===== config.mk =====
export PLATFORM = asap7
export DESIGN_NAME = mdio_master
export DESIGN_NICKNAME = d
export VERILOG_FILES = /design/src/rtl/mdio_pkg.sv /design/src/rtl/mdio_clkgen.sv /design/src/rtl/mdio_master.sv
export SDC_FILE = /design/constraint.sdc
export NUM_CORES = 1
export LEC_CHECK = 0
export ABC_AREA = 1
export BUFFER_PORTS_ARGS = -buffer_cell BUFx2_ASAP7_75t_R
export CAP_MARGIN = 25
export CORE_MARGIN = 1.2
export CORE_UTILIZATION = 35
export CORNER = WC
export DETAILED_ROUTE_END_ITERATION = 12
export GPL_ROUTABILITY_DRIVEN = 0
export SYNTH_ARGS = -nofsm -noshare
export SYNTH_HDL_FRONTEND = slang
export SYNTH_HIERARCHICAL = 1
export SYNTH_MINIMUM_KEEP_SIZE = 0
export SYNTH_SLANG_ARGS = --single-unit

===== constraint.sdc =====
# times in ps, capacitances in fF
create_clock -name clk -period 670 [get_ports clk]
set_input_delay 100.5 -clock clk [delete_from_list [all_inputs] [get_ports clk]]
set_output_delay 100.5 -clock clk [all_outputs]
set_load 5 [all_outputs]

===== src/rtl/mdio_pkg.sv =====
// mdio_pkg: Clause 22 MDIO frame constants, FSM encoding and frame builder.
package mdio_pkg;
  localparam logic [1:0] MDIO_ST    = 2'b01;
  localparam logic [1:0] MDIO_OP_WR = 2'b01;
  localparam logic [1:0] MDIO_OP_RD = 2'b10;
  localparam logic [1:0] MDIO_TA_WR = 2'b10;
  localparam int MDIO_FRAME_LEN = 32;
  typedef enum logic [1:0] {S_IDLE, S_PRE, S_FRAME, S_GAP} mdio_state_e;
  // Read frames pad TA/DATA with ones; those bits are never driven.
  function automatic logic [31:0] mdio_frame(input logic wr, input logic [4:0] phy,
                                             input logic [4:0] regad, input logic [15:0] wdata);
    return wr ? {MDIO_ST, MDIO_OP_WR, phy, regad, MDIO_TA_WR, wdata}
              : {MDIO_ST, MDIO_OP_RD, phy, regad, 18'h3FFFF};
  endfunction
endpackage


===== src/rtl/mdio_clkgen.sv =====
// mdio_clkgen: MDC generator with one-cycle rise/fall strobes, held at 0 when disabled.
module mdio_clkgen #(
  parameter int CLK_DIV = 10
) (
  input  logic clk,
  input  logic rst,
  input  logic en,
  output logic mdc,
  output logic rise,
  output logic fall
);
  localparam logic [7:0] LAST = 8'(CLK_DIV - 1);
  logic [7:0] cnt_q, cnt_d;
  logic mdc_q, mdc_d, wrap;
  assign wrap = en && cnt_q == LAST;
  assign rise = wrap && !mdc_q;
  assign fall = wrap && mdc_q;
  assign mdc  = mdc_q;
  always_comb begin
    cnt_d = (!en || wrap) ? 8'd0 : cnt_q + 8'd1;
    mdc_d = en && (mdc_q ^ wrap);
  end
  always_ff @(posedge clk) begin
    if (rst) begin
      cnt_q <= '0;
      mdc_q <= 1'b0;
    end else begin
      cnt_q <= cnt_d;
      mdc_q <= mdc_d;
    end
  end
endmodule


===== src/rtl/mdio_master.sv =====
// mdio_master: Clause 22 MDIO master serialising host read/write commands onto MDC/MDIO.
module mdio_master
  import mdio_pkg::*;
#(
  parameter int CLK_DIV = 10,
  parameter int PRE_LEN = 32
) (
  input  logic        clk,
  input  logic        rst,
  input  logic        cmd_valid,
  output logic        cmd_ready,
  input  logic        cmd_write,
  input  logic [4:0]  cmd_phy,
  input  logic [4:0]  cmd_reg,
  input  logic [15:0] cmd_wdata,
  output logic        done,
  output logic        rd_valid,
  output logic [15:0] rd_data,
  output logic        rd_err,
  output logic        busy,
  output logic        mdc,
  output logic        mdio_o,
  output logic        mdio_oe,
  input  logic        mdio_i
);
  localparam logic [5:0] PRE_LAST = 6'(PRE_LEN - 1);
  localparam logic [5:0] FRM_LAST = 6'(MDIO_FRAME_LEN - 1);
  mdio_state_e state_q, state_d;
  logic [5:0]  cnt_q, cnt_d;
  logic [31:0] sr_q, sr_d, frame;
  logic [15:0] sh_q, sh_d, rd_data_q, rd_data_d;
  logic wr_q, wr_d, mdio_o_q, mdio_o_d, oe_q, oe_d, done_q, done_d;
  logic rd_valid_q, rd_valid_d, rd_err_q, rd_err_d, ta_q, ta_d;
  logic mdc_raw, rise, fall, accept;

  mdio_clkgen #(.CLK_DIV(CLK_DIV)) u_clkgen (
    .clk  (clk),
    .rst  (rst),
    .en   (busy),
    .mdc  (mdc_raw),
    .rise (rise),
    .fall (fall)
  );

  assign cmd_ready = state_q == S_IDLE;
  assign busy      = !cmd_ready;
  assign accept    = cmd_valid && cmd_ready;
  assign frame     = mdio_frame(cmd_write, cmd_phy, cmd_reg, cmd_wdata);
  // The gap bit keeps the divider running for timing but holds MDC low.
  assign mdc       = mdc_raw && state_q != S_GAP;
  assign mdio_o    = mdio_o_q;
  assign mdio_oe   = oe_q;
  assign done      = done_q;
  assign rd_valid  = rd_valid_q;
  assign rd_data   = rd_data_q;
  assign rd_err    = rd_err_q;

  always_comb begin
    state_d    = state_q;
    cnt_d      = cnt_q;
    sr_d       = sr_q;
    wr_d       = wr_q;
    mdio_o_d   = mdio_o_q;
    oe_d       = oe_q;
    done_d     = 1'b0;
    rd_valid_d = 1'b0;
    rd_data_d  = rd_data_q;
    rd_err_d   = rd_err_q;
    sh_d       = sh_q;
    ta_d       = ta_q;
    if (accept) begin
      wr_d = cmd_write;
      oe_d = 1'b1;
      if (PRE_LEN > 0) begin
        state_d  = S_PRE;
        cnt_d    = PRE_LAST;
        sr_d     = frame;
        mdio_o_d = 1'b1;
      end else begin
        state_d  = S_FRAME;
        cnt_d    = FRM_LAST;
        sr_d     = {frame[30:0], 1'b0};
        mdio_o_d = frame[31];
      end
    end
    // cnt 16 is the second TA bit; cnt 15..0 are DATA bits.
    if (rise && state_q == S_FRAME && !wr_q) begin
      if (cnt_q == 6'd16) ta_d = mdio_i;
      if (cnt_q < 6'd16) sh_d = {sh_q[14:0], mdio_i};
    end
    if (fall) begin
      case (state_q)
        S_PRE: begin
          cnt_d = cnt_q - 6'd1;
          if (cnt_q == '0) begin
            state_d  = S_FRAME;
            cnt_d    = FRM_LAST;
            mdio_o_d = sr_q[31];
            sr_d     = {sr_q[30:0], 1'b0};
          end
        end
        S_FRAME: begin
          if (cnt_q == '0) begin
            state_d  = S_GAP;
            mdio_o_d = 1'b1;
            oe_d     = 1'b0;
          end else begin
            cnt_d    = cnt_q - 6'd1;
            mdio_o_d = sr_q[31];
            sr_d     = {sr_q[30:0], 1'b0};
            oe_d     = wr_q || cnt_q > 6'd18;
          end
        end
        S_GAP: begin
          state_d    = S_IDLE;
          done_d     = 1'b1;
          rd_valid_d = !wr_q;
          rd_data_d  = wr_q ? rd_data_q : sh_q;
          rd_err_d   = wr_q ? rd_err_q : ta_q;
        end
        default: state_d = S_IDLE;
      endcase
    end
  end

  always_ff @(posedge clk) begin
    if (rst) begin
      state_q    <= S_IDLE;
      cnt_q      <= '0;
      sr_q       <= '0;
      wr_q       <= 1'b0;
      mdio_o_q   <= 1'b1;
      oe_q       <= 1'b0;
      done_q     <= 1'b0;
      rd_valid_q <= 1'b0;
      rd_data_q  <= '0;
      rd_err_q   <= 1'b0;
      sh_q       <= '0;
      ta_q       <= 1'b0;
    end else begin
      state_q    <= state_d;
      cnt_q      <= cnt_d;
      sr_q       <= sr_d;
      wr_q       <= wr_d;
      mdio_o_q   <= mdio_o_d;
      oe_q       <= oe_d;
      done_q     <= done_d;
      rd_valid_q <= rd_valid_d;
      rd_data_q  <= rd_data_d;
      rd_err_q   <= rd_err_d;
      sh_q       <= sh_d;
      ta_q       <= ta_d;
    end
  end
endmodule


# == Word level (Yosys, flattened, before mapping) ==
# Cells that the tools add are included.
# classes
add_sub_neg,2
order_cmp,2
eq_ne,6
mux,26
bitwise,4
n_reduce_logical,21
# op_table
operator,n
$mux W32,4
$pmux W32 S2,1
$mux W30,1
$mux W6,4
$pmux W6 S2,1
$mux W1,9
$add A8 B1 Y8 const B,1
$eq A8 B4 Y1 const B,1
$logic_and A1 B1 Y1,8
$mux W2,4
$eq A6 B5 Y1 const B,1
$gt A6 B5 Y1 const B,1
$logic_not A6 Y1,1
$lt A6 B5 Y1 const B,1
$sub A6 B1 Y6 const B,1
$eq A2 B2 Y1 const B,2
$pmux W2 S2,1
$reduce_and A2 Y1,2
$reduce_or A2 Y1,2
$logic_not A1 Y1,3
$not A1 Y1,3
$reduce_and A3 Y1,1
$reduce_or A3 Y1,1
$eq A2 B1 Y1 const B,1
other kinds (5),6
# word_totals
ff_bits,88
input_bits,31
out_inout_bits,24
elab_cells,75

# == Logic depth before layout (Yosys ltp) ==
# Gate-level depths: netlist (run 1).
# depth
word_depth,7
ltp_mapped,12

# == Cells and area by module ==
# Netlist (run 1), hierarchy kept.
# by_module_without_submodules
module,n_inst,cells_per_inst,area_each_um2,seq_area_each_um2
mdio_master,1,502,61.571,23.036
mdio_clkgen,1,61,7.757,2.624

# == Worst setup path after synthesis (run 1) ==
# No wires, ideal clock.
# synth_path
path_type,reg-to-reg
start,reg state_q[0]
end,reg sr_q[24]
setup_ps,29.9
arrival_ps,648.1
path_slack_ps,-8.0
path_stages_with_launch,13
path_buffers,2
period_less_slack_ps,678.0
cell_sequence,DFFHQNx1 BUFx6f AND2x2 INVx1 AND3x4 AND5x1 INVx1 AOI21x1 OAI21x1 BUFx6f OAI21x1 OAI21x1 AOI21x1
# synth_between
word_cells_on_any_way,12
# synth_lines
item,line_no,source
start: declaration,mdio_master.sv:28,"mdio_state_e state_q, state_d;"
start signal: assignment,mdio_master.sv:141,state_q <= state_d;
$logic_not A2 Y1,mdio_master.sv:45,assign cmd_ready = state_q == S_IDLE;
net cmd_ready,mdio_master.sv:11,"output logic cmd_ready,"
$logic_not A1 Y1,mdio_master.sv:46,assign busy = !cmd_ready;
net busy,mdio_master.sv:20,"output logic busy,"
$logic_and A1 B1 Y1,mdio_clkgen.sv:15,assign wrap = en && cnt_q == LAST;
$logic_and A1 B1 Y1,mdio_clkgen.sv:17,assign fall = wrap && mdc_q;
net fall,mdio_master.sv:34,"logic mdc_raw, rise, fall, accept;"
$mux W32,mdio_master.sv:91,if (fall) begin
end signal: assignment,mdio_master.sv:143,sr_q <= sr_d;
end: declaration,mdio_master.sv:30,"logic [31:0] sr_q, sr_d, frame;"
# The timed path passes the listed nets, and every way through them passes these cells.
# A chain may end at the register's enable or synchronous reset.

# == Worst setup path in the final report (run 1) ==
# layout_path
start,reg state_q[0]
end,reg sr_q[29]
# layout_between
word_cells_on_any_way,12
# layout_lines
item,line_no
$logic_not A2 Y1,mdio_master.sv:45
$logic_not A1 Y1,mdio_master.sv:46
$logic_and A1 B1 Y1,mdio_clkgen.sv:15
$logic_and A1 B1 Y1,mdio_clkgen.sv:17
net fall,mdio_master.sv:34
$mux W32,mdio_master.sv:91
# The timed path passes the listed nets, and every way through them passes these cells.

==> reports/qor.log, run 1 <==
qor: placed_design.dpl_hpwl 821 µm
qor: clocking.max-clock-path-buffers 2
qor: sta.finalSetupTns 0 ps
qor: sta.clock-skew-final 6.51 ps
qor: drt.ant_nets 0
qor: global_routing.grt_overflow 0
qor: worst_setup_path.worst-path-stages 11
qor: global_routing.globalRoutem4Util 0.0154
qor: clocking.worstSkewPairLatency 96 ps
qor: worst_setup_path.worst_setup_ep_type register
qor: min_path.hold-path-cell-count 3
qor: synthesis.synth_sequential_area_ratio 0.370
qor: global_routing.number_of_global_route_vias_before_repair 4302
qor: floorplanning.core_area 193 µm²
qor: floorplanning.die_x 16.5 µm
qor: synthesis.yosysTopAreaCellShare 0.370
qor: sta.setup_violations 0
qor: floorplanning.floorplan.initialDensity 0.360
qor: sta.final_max_slew_viol_count 0
qor: sta.worst-slew-pin-transition 232 ps
qor: global_routing.largest_net_degree_at_the_start_of_global_routing 36
qor: drt.dr_total_vias 4346
qor: drt.wl_per_cell 1.67 µm
qor: global_routing.wire_length_of_the_first_global_routing_pass 1950 µm
qor: clocking.maximum_level_of_the_cts_h_tree 3
qor: drt.post-route-drc-count 0
qor: worst_setup_path.crit_buf_inv 3
qor: cells_and_area.fin_nets 619
qor: synthesis.synthArstFlopShare 0
qor: sta.max_slew_margin 0.277
qor: synthesis.netlist.top_cell.by_area DFFHQNx1
qor: placed_design.post_dp_cell_area 73.1 µm²
qor: global_routing.grt-busiest-layer M2
qor: sta.final.min_clock_period 627 ps
qor: clocking.tritoncts.num_buffers 9
qor: power_and_ir_drop.ir_worst_vdd 0.000984 V
qor: worst_setup_path.path_max_fanout 28
qor: clocking.cts.sink_count 88
qor: worst_setup_path.critical_path_cell_sequence AND2x2 -> INVx2 -> AND3x4 -> AND5x1 -> INVx1 -> AOI21x1 -> OAI21x1 -> BUFx3 -> NOR2x1 -> AOI21x1 -> AOI21x1
qor: cells_and_area.insertedDiodeCount 0
qor: drt.dr.first_iter.drc_count 95
qor: synthesis.postSynthNetCount 594
qor: floorplanning.num_rows 51
qor: worst_setup_path.critPathMostFrequentCell AOI21x1
qor: worst_setup_path.critPathArrivalTime 698 ps
qor: clocking.clk_transition_reported_paths 44 ps
qor: clocking.postCtsSetupBuffers 0
qor: synthesis.mappedNetlistArea 69.3 µm²
qor: floorplanning.fp.dieArea 271 µm²
qor: global_routing.global_route.usage.m2 0.126
qor: cells_and_area.final_area 75.2 µm²
qor: worst_setup_path.reg2reg_depth 11
qor: cells_and_area.num-fill-cells 997
qor: synthesis.yosys_warnings 33
qor: placed_design.io_buffer_count 54
qor: sta.finalHoldViolations 0
qor: floorplanning.top_level_ports 55
qor: synthesis.synth.lib_cells_used.distinct 32
qor: power_and_ir_drop.cellLeakagePower 895 nW
qor: worst_setup_path.critical_path.slowest_cell DFFHQNx1
qor: synthesis.synthCells 563
qor: synthesis.dominantRegCellSynth DFFHQNx1
qor: global_routing.grt_total_usage 0.0549
qor: flow_run.drv_cap 0
qor: global_routing.use_m3 0.103
qor: clocking.tritoncts done
qor: clocking.post_cts_hold_buffer_count 0
qor: drt.drt_wl_total 1160 µm
qor: status.status finished, final reports clean
qor: worst_setup_path.cpLargestDelayFamily simple AND/OR/NAND/NOR gates
qor: clocking.clock-root-buffer BUFx4
qor: cells_and_area.layout_cell_share_with_drive_strength_beyond_1 0.253
qor: drt.via_per_inst 6.25
qor: worst_setup_path.cpPeakStageDelay 86 ps
qor: worst_setup_path.timing.critical_path.from_type register
qor: synthesis.ys_seq_elements 88
qor: power_and_ir_drop.powerDensity 3180 nW/µm²
qor: sta.grt_setup_unrepaired no
qor: synthesis.netlist_top_cells_area DFFHQNx1 (37%), OAI21x1 (13%), AOI21x1 (9.8%), NAND2x1 (9.1%), INVx1 (5.6%)
qor: min_path.hold_path.class input pin to register
qor: floorplanning.chipHeight 16.5 µm
qor: drt.dr.pass1.iters 3
qor: cells_and_area.p_r_area_growth_vs_syn 8.41%
qor: synthesis.synthesis.area_per_instance 0.123 µm²
qor: sta.max_freq 1590 MHz
qor: worst_setup_path.crit_required 741 ps
qor: clocking.postCtsResizedCells 0
qor: sta.layout_worst_path_cycle_share 0.937
qor: worst_setup_path.timing_worst_setup_path_type register to register
-- layer usage --
metal | vias to the layer above | part of all wire | wire, µm
M1 | 1839 | - | -
M2 | 2334 | 0.44 | 505
M3 | 127 | 0.46 | 530
M4 | 46 | 0.057 | 66
M5 | 0 | 0.050 | 58
M6 | 0 | 0 | 0
M7 | - | 0 | 0
-- metrics by stage --
step / std cells / hold slack (ps) / utilization / total power, mW / setup slack (ps)
after floorplan: 563 / 94.7 / - / 0.167 / 18.3
after global placement: 679 / 98.0 / 0.380 / 0.172 / 66.5
after detailed placement: 679 / 100 / 0.380 / 0.173 / 53.3
after CTS: 695 / 36.1 / 0.390 / 0.241 / 42.6
after global routing: 695 / 32.9 / 0.390 / 0.247 / 13.6
final: 695 / 39.8 / 0.390 / 0.239 / 42.5
-- state kept, by name (all words and copies together), names as in the netlist --
signal and cells:
u_clkgen/cnt_q 8, u_clkgen/mdc 1, rd_data 16, rd_err 1
mdio_oe 1, mdio_o 1, wr_q 1, state_q 2
ta_q 1, done 1, sh_q 16, rd_valid 1
sr_q 32, cnt_q 6
-- logic make-up (layout without fill, tap and decap cells) --
family | after synthesis | in the layout | share of synthesized area
buffers and inverters | 144 | 174 | 0.120
flip-flops | 88 | 88 | 0.370
XOR/XNOR | 4 | 4 | 0.00925
AND/OR/NAND/NOR | 139 | 139 | 0.191
AO/OA/AOI/OAI | 188 | 188 | 0.309
-- cell usage in the layout (no fill, tap or decap), types with 6 or more instances in the layout --
| master | synthesis | layout |
|---|---|---|
| INVx1 | 89 | 88 |
| AND2x2 | 12 | 12 |
| NAND2x2 | 6 | 6 |
| BUFx2 | 38 | 57 |
| OA21x2 | 21 | 21 |
| AND3x1 | 7 | 7 |
| AO21x1 | 13 | 13 |
| NOR2x1 | 24 | 24 |
| DFFHQNx1 | 88 | 88 |
| BUFx4 | 1 | 10 |
| AOI21x1 | 58 | 58 |
| NAND2x1 | 72 | 72 |
| OAI21x1 | 75 | 75 |
| OA211x2 | 18 | 18 |
-- report_power, final --
| part | leakage (nW) | switching [mW] | internal (mW) |
|---|---|---|---|
| Sequential | 232 | 0.00230 | 0.127 |
| Clock | 26.3 | 0.0466 | 0.0250 |
| Combinational | 637 | 0.0232 | 0.0141 |
-- final cells by class --
cell class	count	area (µm²)	share of cell area
clock buffers	10	0.991	0.0132
repair buffers	64	4.91	0.0654
inverters	94	4.26	0.0566
clock inverters	6	1.04	0.0138
flip-flops and latches	88	25.7	0.341
well taps	102	2.97	0.0396
multi-input cells	331	35.3	0.470
-- worst register-to-register path, stage by stage, from the launching register on --
cell,delay (ps)
DFFHQNx1,86
AND2x2,45
INVx2,18
AND3x4,47
AND5x1,79
INVx1,48
AOI21x1,66
OAI21x1,30
BUFx3,73
NOR2x1,65
AOI21x1,26
AOI21x1,19
-- synth_stat cells, types with 3 or more instances --
| cell type | instances |
|---|---|
| AND2x2 | 12 |
| AND3x1 | 7 |
| AO21x1 | 13 |
| AOI21x1 | 58 |
| BUFx2 | 38 |
| BUFx3 | 6 |
| BUFx6f | 4 |
| DFFHQNx1 | 88 |
| INVx1 | 89 |
| NAND2x1 | 72 |
| NAND2x2 | 6 |
| NOR2x1 | 24 |
| NOR3x1 | 4 |
| OA211x2 | 18 |
| OA21x2 | 21 |
| OAI21x1 | 75 |
| OR3x1 | 5 |
| XOR2x2 | 3 |
-- final timing paths --
check                                      startpoint             endpoint  slack (ps)
worst max register to register  state_q[0]$_SDFF_PP0_  sr_q[29]$_SDFF_PP0_          43
worst min-delay path                           mdio_i    ta_q$_SDFFE_PP0P_          40
worst min register to register    sr_q[10]$_SDFF_PP0_  sr_q[11]$_SDFF_PP0_          97
worst max-delay path            state_q[0]$_SDFF_PP0_  sr_q[29]$_SDFF_PP0_          43
Power figures use the tool's default switching activity.
==> inputs of run 2 (changes only) <==
--- a/config.mk
+++ b/config.mk
@@ -13,6 +13,8 @@
 export CORNER = WC
 export DETAILED_ROUTE_END_ITERATION = 12
 export GPL_ROUTABILITY_DRIVEN = 0
+export GPL_TIMING_DRIVEN = 0
+export PLACE_DENSITY = 0.63
 export SYNTH_ARGS = -nofsm -noshare
 export SYNTH_HDL_FRONTEND = slang
 export SYNTH_HIERARCHICAL = 1
==> run 2 against run 1 <==
Combinational power grew 2%; power rose by 7.6%; routed wire length increased by 4.8%; sequential share of layout area fell by 1.8 points; worst setup slack gained 12 ps; largest cell class unchanged; highest routed layer unchanged.
==> reports/qor.log, run 2 (synthesis gave the netlist of run 1 again) <==
qor: status.status finished, final reports clean
qor: drt.dr.first_iter.drc_count 57 [-40%]
qor: power_and_ir_drop.intPower 182 µW [+9.7%]
qor: global_routing.largest_net_degree_at_the_start_of_global_routing 18 [-50%]
qor: placed_design.dpl_hpwl 939 µm [+14%]
qor: worst_setup_path.critPathArrivalTime 693 ps [-5 ps]
qor: clocking.clock-root-buffer BUFx4
qor: sta.max_freq 1620 MHz [+1.9%]
qor: power_and_ir_drop.power.combinational.fraction 0.151 [-0.008]
qor: drt.dr_total_vias 4554 [+4.8%]
qor: cells_and_area.final_cell_mix BUFx2 (96), INVx1 (88), DFFHQNx1 (88), OAI21x1 (75), NAND2x1 (72)
qor: clocking.maximum_level_of_the_cts_h_tree 3 [unchanged]
qor: power_and_ir_drop.ir_worst_vdd 0.00114 V [+16%]
qor: worst_setup_path.crit_required 747 ps [+6 ps]
qor: min_path.hold_path.class input pin to register
qor: clocking.worstSkewPairLatency 97 ps [about the same]
qor: global_routing.grt_overflow 0 [unchanged]
qor: global_routing.globalRoutem4Util 0.0141 [-0.00132]
qor: flow_run.drv_cap 0 [unchanged]
qor: sta.layout_worst_path_cycle_share 0.919 [-0.0175]
qor: worst_setup_path.path_max_fanout 10 [-64%]
qor: floorplanning.fp.dieArea 271 µm² [unchanged]
qor: sta.finalHoldViolations 0 [unchanged]
qor: clocking.tritoncts done
qor: sta.worst_hold_slack 39.6 ps [-0.188 ps]
qor: drt.via_per_inst 6.15 [-1.6%]
qor: power_and_ir_drop.power_switching 74.1 µW [+2.8%]
qor: power_and_ir_drop.clkPwrFrac 0.347 [+0.047]
qor: clocking.tritoncts.num_buffers 9 [unchanged]
qor: cells_and_area.insertedDiodeCount 0 [unchanged]
qor: worst_setup_path.timing.critical_path.from_type register
qor: drt.wl_per_cell 1.64 µm [-1.5%]
qor: power_and_ir_drop.powerDensity 3240 nW/µm² [+1.8%]
qor: power_and_ir_drop.cellLeakagePower 997 nW [+11%]
qor: clocking.clk_transition_reported_paths 43 ps [about the same]
qor: sta.setup_slack_after_layout 54.3 ps [+11.7 ps]
qor: global_routing.use_m3 0.117 [+0.0143]
qor: floorplanning.num_rows 51 [unchanged]
qor: clocking.cts.sink_count 88 [unchanged]
qor: sta.worst-slew-pin-transition 133 ps [-98.5 ps]
qor: cells_and_area.largest_register sr_q
qor: sta.grt_setup_unrepaired no
qor: power_and_ir_drop.swShare 0.288 [-0.0134]
qor: sta.final_max_slew_viol_count 0 [unchanged]
qor: placed_design.pre_cts_slack -14.2 ps [-67.5 ps]
qor: global_routing.number_of_global_route_vias_before_repair 4555 [+5.9%]
qor: placed_design.io_buffer_count 54 [unchanged]
qor: drt.drt_wl_total 1220 µm [+4.8%]
qor: sta.final.min_clock_period 616 ps [-11.7 ps]
qor: worst_setup_path.timing_worst_setup_path_type register to register
qor: cells_and_area.fin_nets 664 [+7.3%]
qor: floorplanning.chipHeight 16.5 µm [unchanged]
qor: global_routing.wire_length_of_the_first_global_routing_pass 2030 µm [+4.3%]
qor: placed_design.placed_cells_incl_taps 719 [+5.9%]
qor: global_routing.global_route.usage.m2 0.126 [+0.000449]
qor: floorplanning.die_x 16.5 µm [unchanged]
qor: drt.post-route-drc-count 0 [unchanged]
qor: cells_and_area.layout_cell_share_with_drive_strength_beyond_1 0.306 [+0.0527]
qor: floorplanning.floorplan.initialDensity 0.360 [unchanged]
qor: floorplanning.top_level_ports 55 [unchanged]
qor: power_and_ir_drop.totalPowerFinal 257 µW [+7.6%]
qor: cells_and_area.final-instance-count-excl-fill 740 [+6.5%]
qor: drt.dr.pass1.iters 3 [unchanged]
qor: cells_and_area.number_of_flip_flops_under_the_largest_register_name 32 [unchanged]
qor: clocking.post_cts_hold_buffer_count 0 [unchanged]
qor: floorplanning.core_area 193 µm² [unchanged]
qor: global_routing.grt-busiest-layer M2
qor: global_routing.grt_total_usage 0.0574 [+0.00256]
qor: cells_and_area.p_r_area_growth_vs_syn 14.6%
qor: sta.clock-skew-final 7.57 ps [+1.06 ps]
qor: sta.finalSetupTns 0 ps [unchanged]
qor: cells_and_area.layout_commonest_cell BUFx2
qor: clocking.max-clock-path-buffers 2 [unchanged]
qor: sta.setup_violations 0 [unchanged]
qor: drt.ant_nets 0 [unchanged]
qor: power_and_ir_drop.power_frac_seq 0.503 [-0.038]
qor: worst_setup_path.worst_setup_ep_type register
qor: sta.max_slew_margin 0.584 [+0.308]
[run 2: cell count changes in the layout (fill, tap and decap cells not counted), sizes merged]
cell / previous run / this run
BUF: 74 / 120
INV: 98 / 96
CKINVDC: 2 / 3
[run 2: cell type report]
class                   count  area, µm²
multi-input cells         331       35.3
inverters                  94       4.26
repair buffers             59       4.32
plain buffers              50       4.10
clock buffers              11       1.56
flip-flops and latches     88       25.7
well taps                 102       2.97
clock inverters             5       1.25
fillers                   962        113
[run 2: metrics by stage]
stage | area [µm²] | util
after floorplan | 69.3 | -
after global placement | 76.3 | 0.396
after detailed placement | 76.3 | 0.396
after CTS | 79.2 | 0.411
after global routing | 79.4 | 0.413
final | 79.4 | 0.413
[run 2: worst max-delay path: stages, from the launching register on]
cell,delay [ps]
DFFHQNx1,88
BUFx6f,40
AND2x2,43
INVx2,21
AND3x4,48
AND5x1,80
AND3x1,54
NAND2x1,48
BUFx2,78
NAND2x1,26
OA211x2,41
BUFx2,26
[run 2: power groups by stage]
| stage | Combinational, mW | Sequential, mW | Clock [mW] |
|---|---|---|---|
| floorplan | 0.0324 | 0.134 | 0 |
| global placement | 0.0385 | 0.135 | 0 |
| detailed placement | 0.0389 | 0.135 | 0 |
| CTS | 0.0391 | 0.129 | 0.0904 |
| global route | 0.0411 | 0.130 | 0.0945 |
| finish | 0.0387 | 0.129 | 0.0891 |
[run 2: routing by layer]
layer | part of all wire | wire length [µm]
M2 | 0.41 | 504
M3 | 0.49 | 597
M4 | 0.054 | 66
M5 | 0.039 | 48
M6 | 0 | 0
M7 | 0 | 0
[run 2: path summary, 6_finish.rpt]
path | startpoint | endpoint | slack, ps | depth (start not counted)
min reg2reg | sh_q[5]$_SDFFE_PP0P_ | sh_q[6]$_SDFFE_PP0P_ | 95 | 2
max | state_q[0]$_SDFF_PP0_ | rd_data[5]$_SDFFE_PP0P_ | 54 | 11
max reg2reg | state_q[0]$_SDFF_PP0_ | rd_data[5]$_SDFFE_PP0P_ | 54 | 11
min | mdio_i | ta_q$_SDFFE_PP0P_ | 40 | 3
[run 2: timing repair]
item / in CTS / in global routing
pin swaps: 0 / 0
resized for setup: 0 / 0
endpoints found under the setup margin: 20 / 26
gates cloned: 0 / 0
setup buffers: 1 / 4
==> inputs of run 3 (changes only) <==
--- a/config.mk
+++ b/config.mk
@@ -15,6 +15,7 @@
 export GPL_ROUTABILITY_DRIVEN = 0
 export GPL_TIMING_DRIVEN = 0
 export PLACE_DENSITY = 0.63
+export RECOVER_POWER = 50
 export SYNTH_ARGS = -nofsm -noshare
 export SYNTH_HDL_FRONTEND = slang
 export SYNTH_HIERARCHICAL = 1
==> run 3 against run 2 <==
Die area unchanged; non-clock buffer count unchanged; critical path depth unchanged; count of clock-buffer cells in the layout unchanged; worst hold slack about the same; critical path type unchanged; highest routed layer unchanged.
==> reports/qor.log, run 3 (synthesis gave the netlist of run 1 again) <==
qor: clocking.postCtsResizedCells 0 [unchanged]
qor: global_routing.largest_net_degree_at_the_start_of_global_routing 18 [unchanged]
qor: sta.max_slew_margin 0.584 [about the same]
qor: clocking.clock-root-buffer BUFx4
qor: clocking.worstSkewPairLatency 97 ps [about the same]
qor: cells_and_area.layout_commonest_cell BUFx2
qor: floorplanning.floorplan.initialDensity 0.360 [unchanged]
qor: floorplanning.die_x 16.5 µm [unchanged]
qor: global_routing.grt_total_usage 0.0574 [unchanged]
qor: power_and_ir_drop.swShare 0.288 [about the same]
qor: drt.via_per_inst 6.14 [-0.24%]
qor: power_and_ir_drop.clkPwrFrac 0.347 [about the same]
qor: drt.drt_wl_total 1210 µm [-0.25%]
qor: drt.wl_per_cell 1.64 µm [-0.25%]
qor: cells_and_area.number_of_flip_flops_under_the_largest_register_name 32 [unchanged]
qor: status.status finished, final reports clean
qor: global_routing.wire_length_of_the_first_global_routing_pass 2030 µm [unchanged]
qor: power_and_ir_drop.cellLeakagePower 996 nW [-0.15%]
qor: worst_setup_path.timing_worst_setup_path_type register to register
qor: drt.dr.pass1.iters 3 [unchanged]
qor: global_routing.grt_overflow 0 [unchanged]
qor: drt.post-route-drc-count 0 [unchanged]
qor: cells_and_area.p_r_area_growth_vs_syn 14.5% [about the same]
qor: clocking.cts.sink_count 88 [unchanged]
qor: floorplanning.top_level_ports 55 [unchanged]
qor: worst_setup_path.path_max_fanout 10 [unchanged]
qor: floorplanning.fp.dieArea 271 µm² [unchanged]
qor: worst_setup_path.critPathArrivalTime 699 ps [+7 ps]
qor: power_and_ir_drop.power.combinational.fraction 0.150 [about the same]
qor: cells_and_area.fin_nets 664 [unchanged]
qor: cells_and_area.layout_cell_share_with_drive_strength_beyond_1 0.303 [-0.00313]
qor: drt.ant_nets 0 [unchanged]
qor: floorplanning.num_rows 51 [unchanged]
qor: sta.final.min_clock_period 623 ps [+6.76 ps]
qor: sta.max_freq 1610 MHz [-1.1%]
qor: power_and_ir_drop.power_switching 74.1 µW [about the same]
qor: power_and_ir_drop.ir_worst_vdd 0.00114 V [about the same]
qor: power_and_ir_drop.power_frac_seq 0.503 [about the same]
qor: floorplanning.chipHeight 16.5 µm [unchanged]
qor: drt.dr_total_vias 4543 [-0.24%]
qor: clocking.maximum_level_of_the_cts_h_tree 3 [unchanged]
qor: clocking.tritoncts done
qor: power_and_ir_drop.powerDensity 3240 nW/µm² [about the same]
qor: sta.finalHoldViolations 0 [unchanged]
qor: sta.clock-skew-final 7.59 ps [+0.0173 ps]
qor: cells_and_area.insertedDiodeCount 0 [unchanged]
qor: placed_design.dpl_hpwl 939 µm [unchanged]
qor: sta.worst-slew-pin-transition 133 ps [-0.0211 ps]
qor: clocking.post_cts_hold_buffer_count 0 [unchanged]
qor: clocking.max-clock-path-buffers 2 [unchanged]
qor: floorplanning.core_area 193 µm² [unchanged]
qor: cells_and_area.largest_register sr_q
qor: flow_run.drv_cap 0 [unchanged]
qor: sta.finalSetupTns 0 ps [unchanged]
qor: placed_design.io_buffer_count 54 [unchanged]
qor: clocking.postCtsSetupBuffers 1 [unchanged]
qor: cells_and_area.final_cell_mix BUFx2 (96), INVx1 (89), DFFHQNx1 (88), OAI21x1 (75), NAND2x1 (73)
qor: drt.dr.first_iter.drc_count 57 [unchanged]
qor: worst_setup_path.worst_setup_ep_type register
qor: worst_setup_path.timing.critical_path.from_type register
qor: sta.layout_worst_path_cycle_share 0.929 [+0.0101]
qor: min_path.hold_path.class input pin to register
qor: sta.final_max_slew_viol_count 0 [unchanged]
qor: clocking.clk_transition_reported_paths 43 ps [about the same]
qor: worst_setup_path.crit_required 747 ps [about the same]
qor: cells_and_area.post-route-util 0.412 [about the same]
qor: sta.setup_violations 0 [unchanged]
qor: clocking.tritoncts.num_buffers 9 [unchanged]
qor: global_routing.number_of_global_route_vias_before_repair 4555 [unchanged]
qor: sta.grt_setup_unrepaired no
qor: power_and_ir_drop.intPower 182 µW [about the same]
qor: sta.worst_hold_slack 39.6 ps [+0.0278 ps]
run 3: cell types whose count changed in the layout (fill, tap and decap cells not counted):
cell | previous run | this run
NAND2x1 | 72 | 73
INVx1 | 88 | 89
INVx2 | 3 | 2
NAND2x2 | 6 | 5
run 3: final cells by class:
class	count	area (µm²)
fill	964	113
multi-input combinational	331	35.3
sequential	88	25.7
timing repair buffer	59	4.32
inverter	94	4.24
buffer	50	4.10
tap	102	2.97
clock buffer	11	1.56
clock inverter	5	1.25
run 3: worst paths after layout:
kind	start	endpoint	slack, ps	cells past startpoint
setup / recovery	state_q[0]$_SDFF_PP0_	rd_data[5]$_SDFFE_PP0P_	47	11
hold reg to reg	sh_q[5]$_SDFFE_PP0P_	sh_q[6]$_SDFFE_PP0P_	95	2
hold / removal	mdio_i	ta_q$_SDFFE_PP0P_	40	3
setup reg to reg	state_q[0]$_SDFF_PP0_	rd_data[5]$_SDFFE_PP0P_	47	11
run 3: per-layer routing:
layer  global-route usage  part of all wire  routed length [µm]  vias to the layer above
M5                 0.0210             0.040                  48                        0
M6                      0                 0                   0                        0
M4                 0.0141             0.054                  66                       44
M3                  0.117              0.49                 595                      145
M1                      -                 -                   -                     1929
M7                      0                 0                   0                        -
M2                  0.126              0.41                 503                     2425
run 3: worst max-delay path, cell delays in order (launching register included):
cell and delay (ps):
DFFHQNx1 88, BUFx6f 40, AND2x2 41, INVx1 29, AND3x4 49, AND5x1 79, AND3x1 54, NAND2x1 48
BUFx2 78, NAND2x1 26, OA211x2 41, BUFx2 26
run 3: metrics by stage:
stage	area, µm²	worst slack, ps	total power, mW	cells
5_1_grt	79.4	21.6	0.265	740
4_1_cts	79.2	11.4	0.259	736
3_3_place_gp	76.3	-10.7	0.173	719
3_5_place_dp	76.3	-14.2	0.174	719
2_1_floorplan	69.3	18.3	0.167	563
6_report	79.4	47.5	0.257	740
run 3: power groups by stage:
stage	logic (mW)	registers (mW)	clock network, mW
detailed placement	0.0389	0.135	0
CTS	0.0391	0.129	0.0904
finish	0.0387	0.129	0.0891
floorplan	0.0324	0.134	0
global placement	0.0385	0.135	0
global route	0.0411	0.130	0.0945
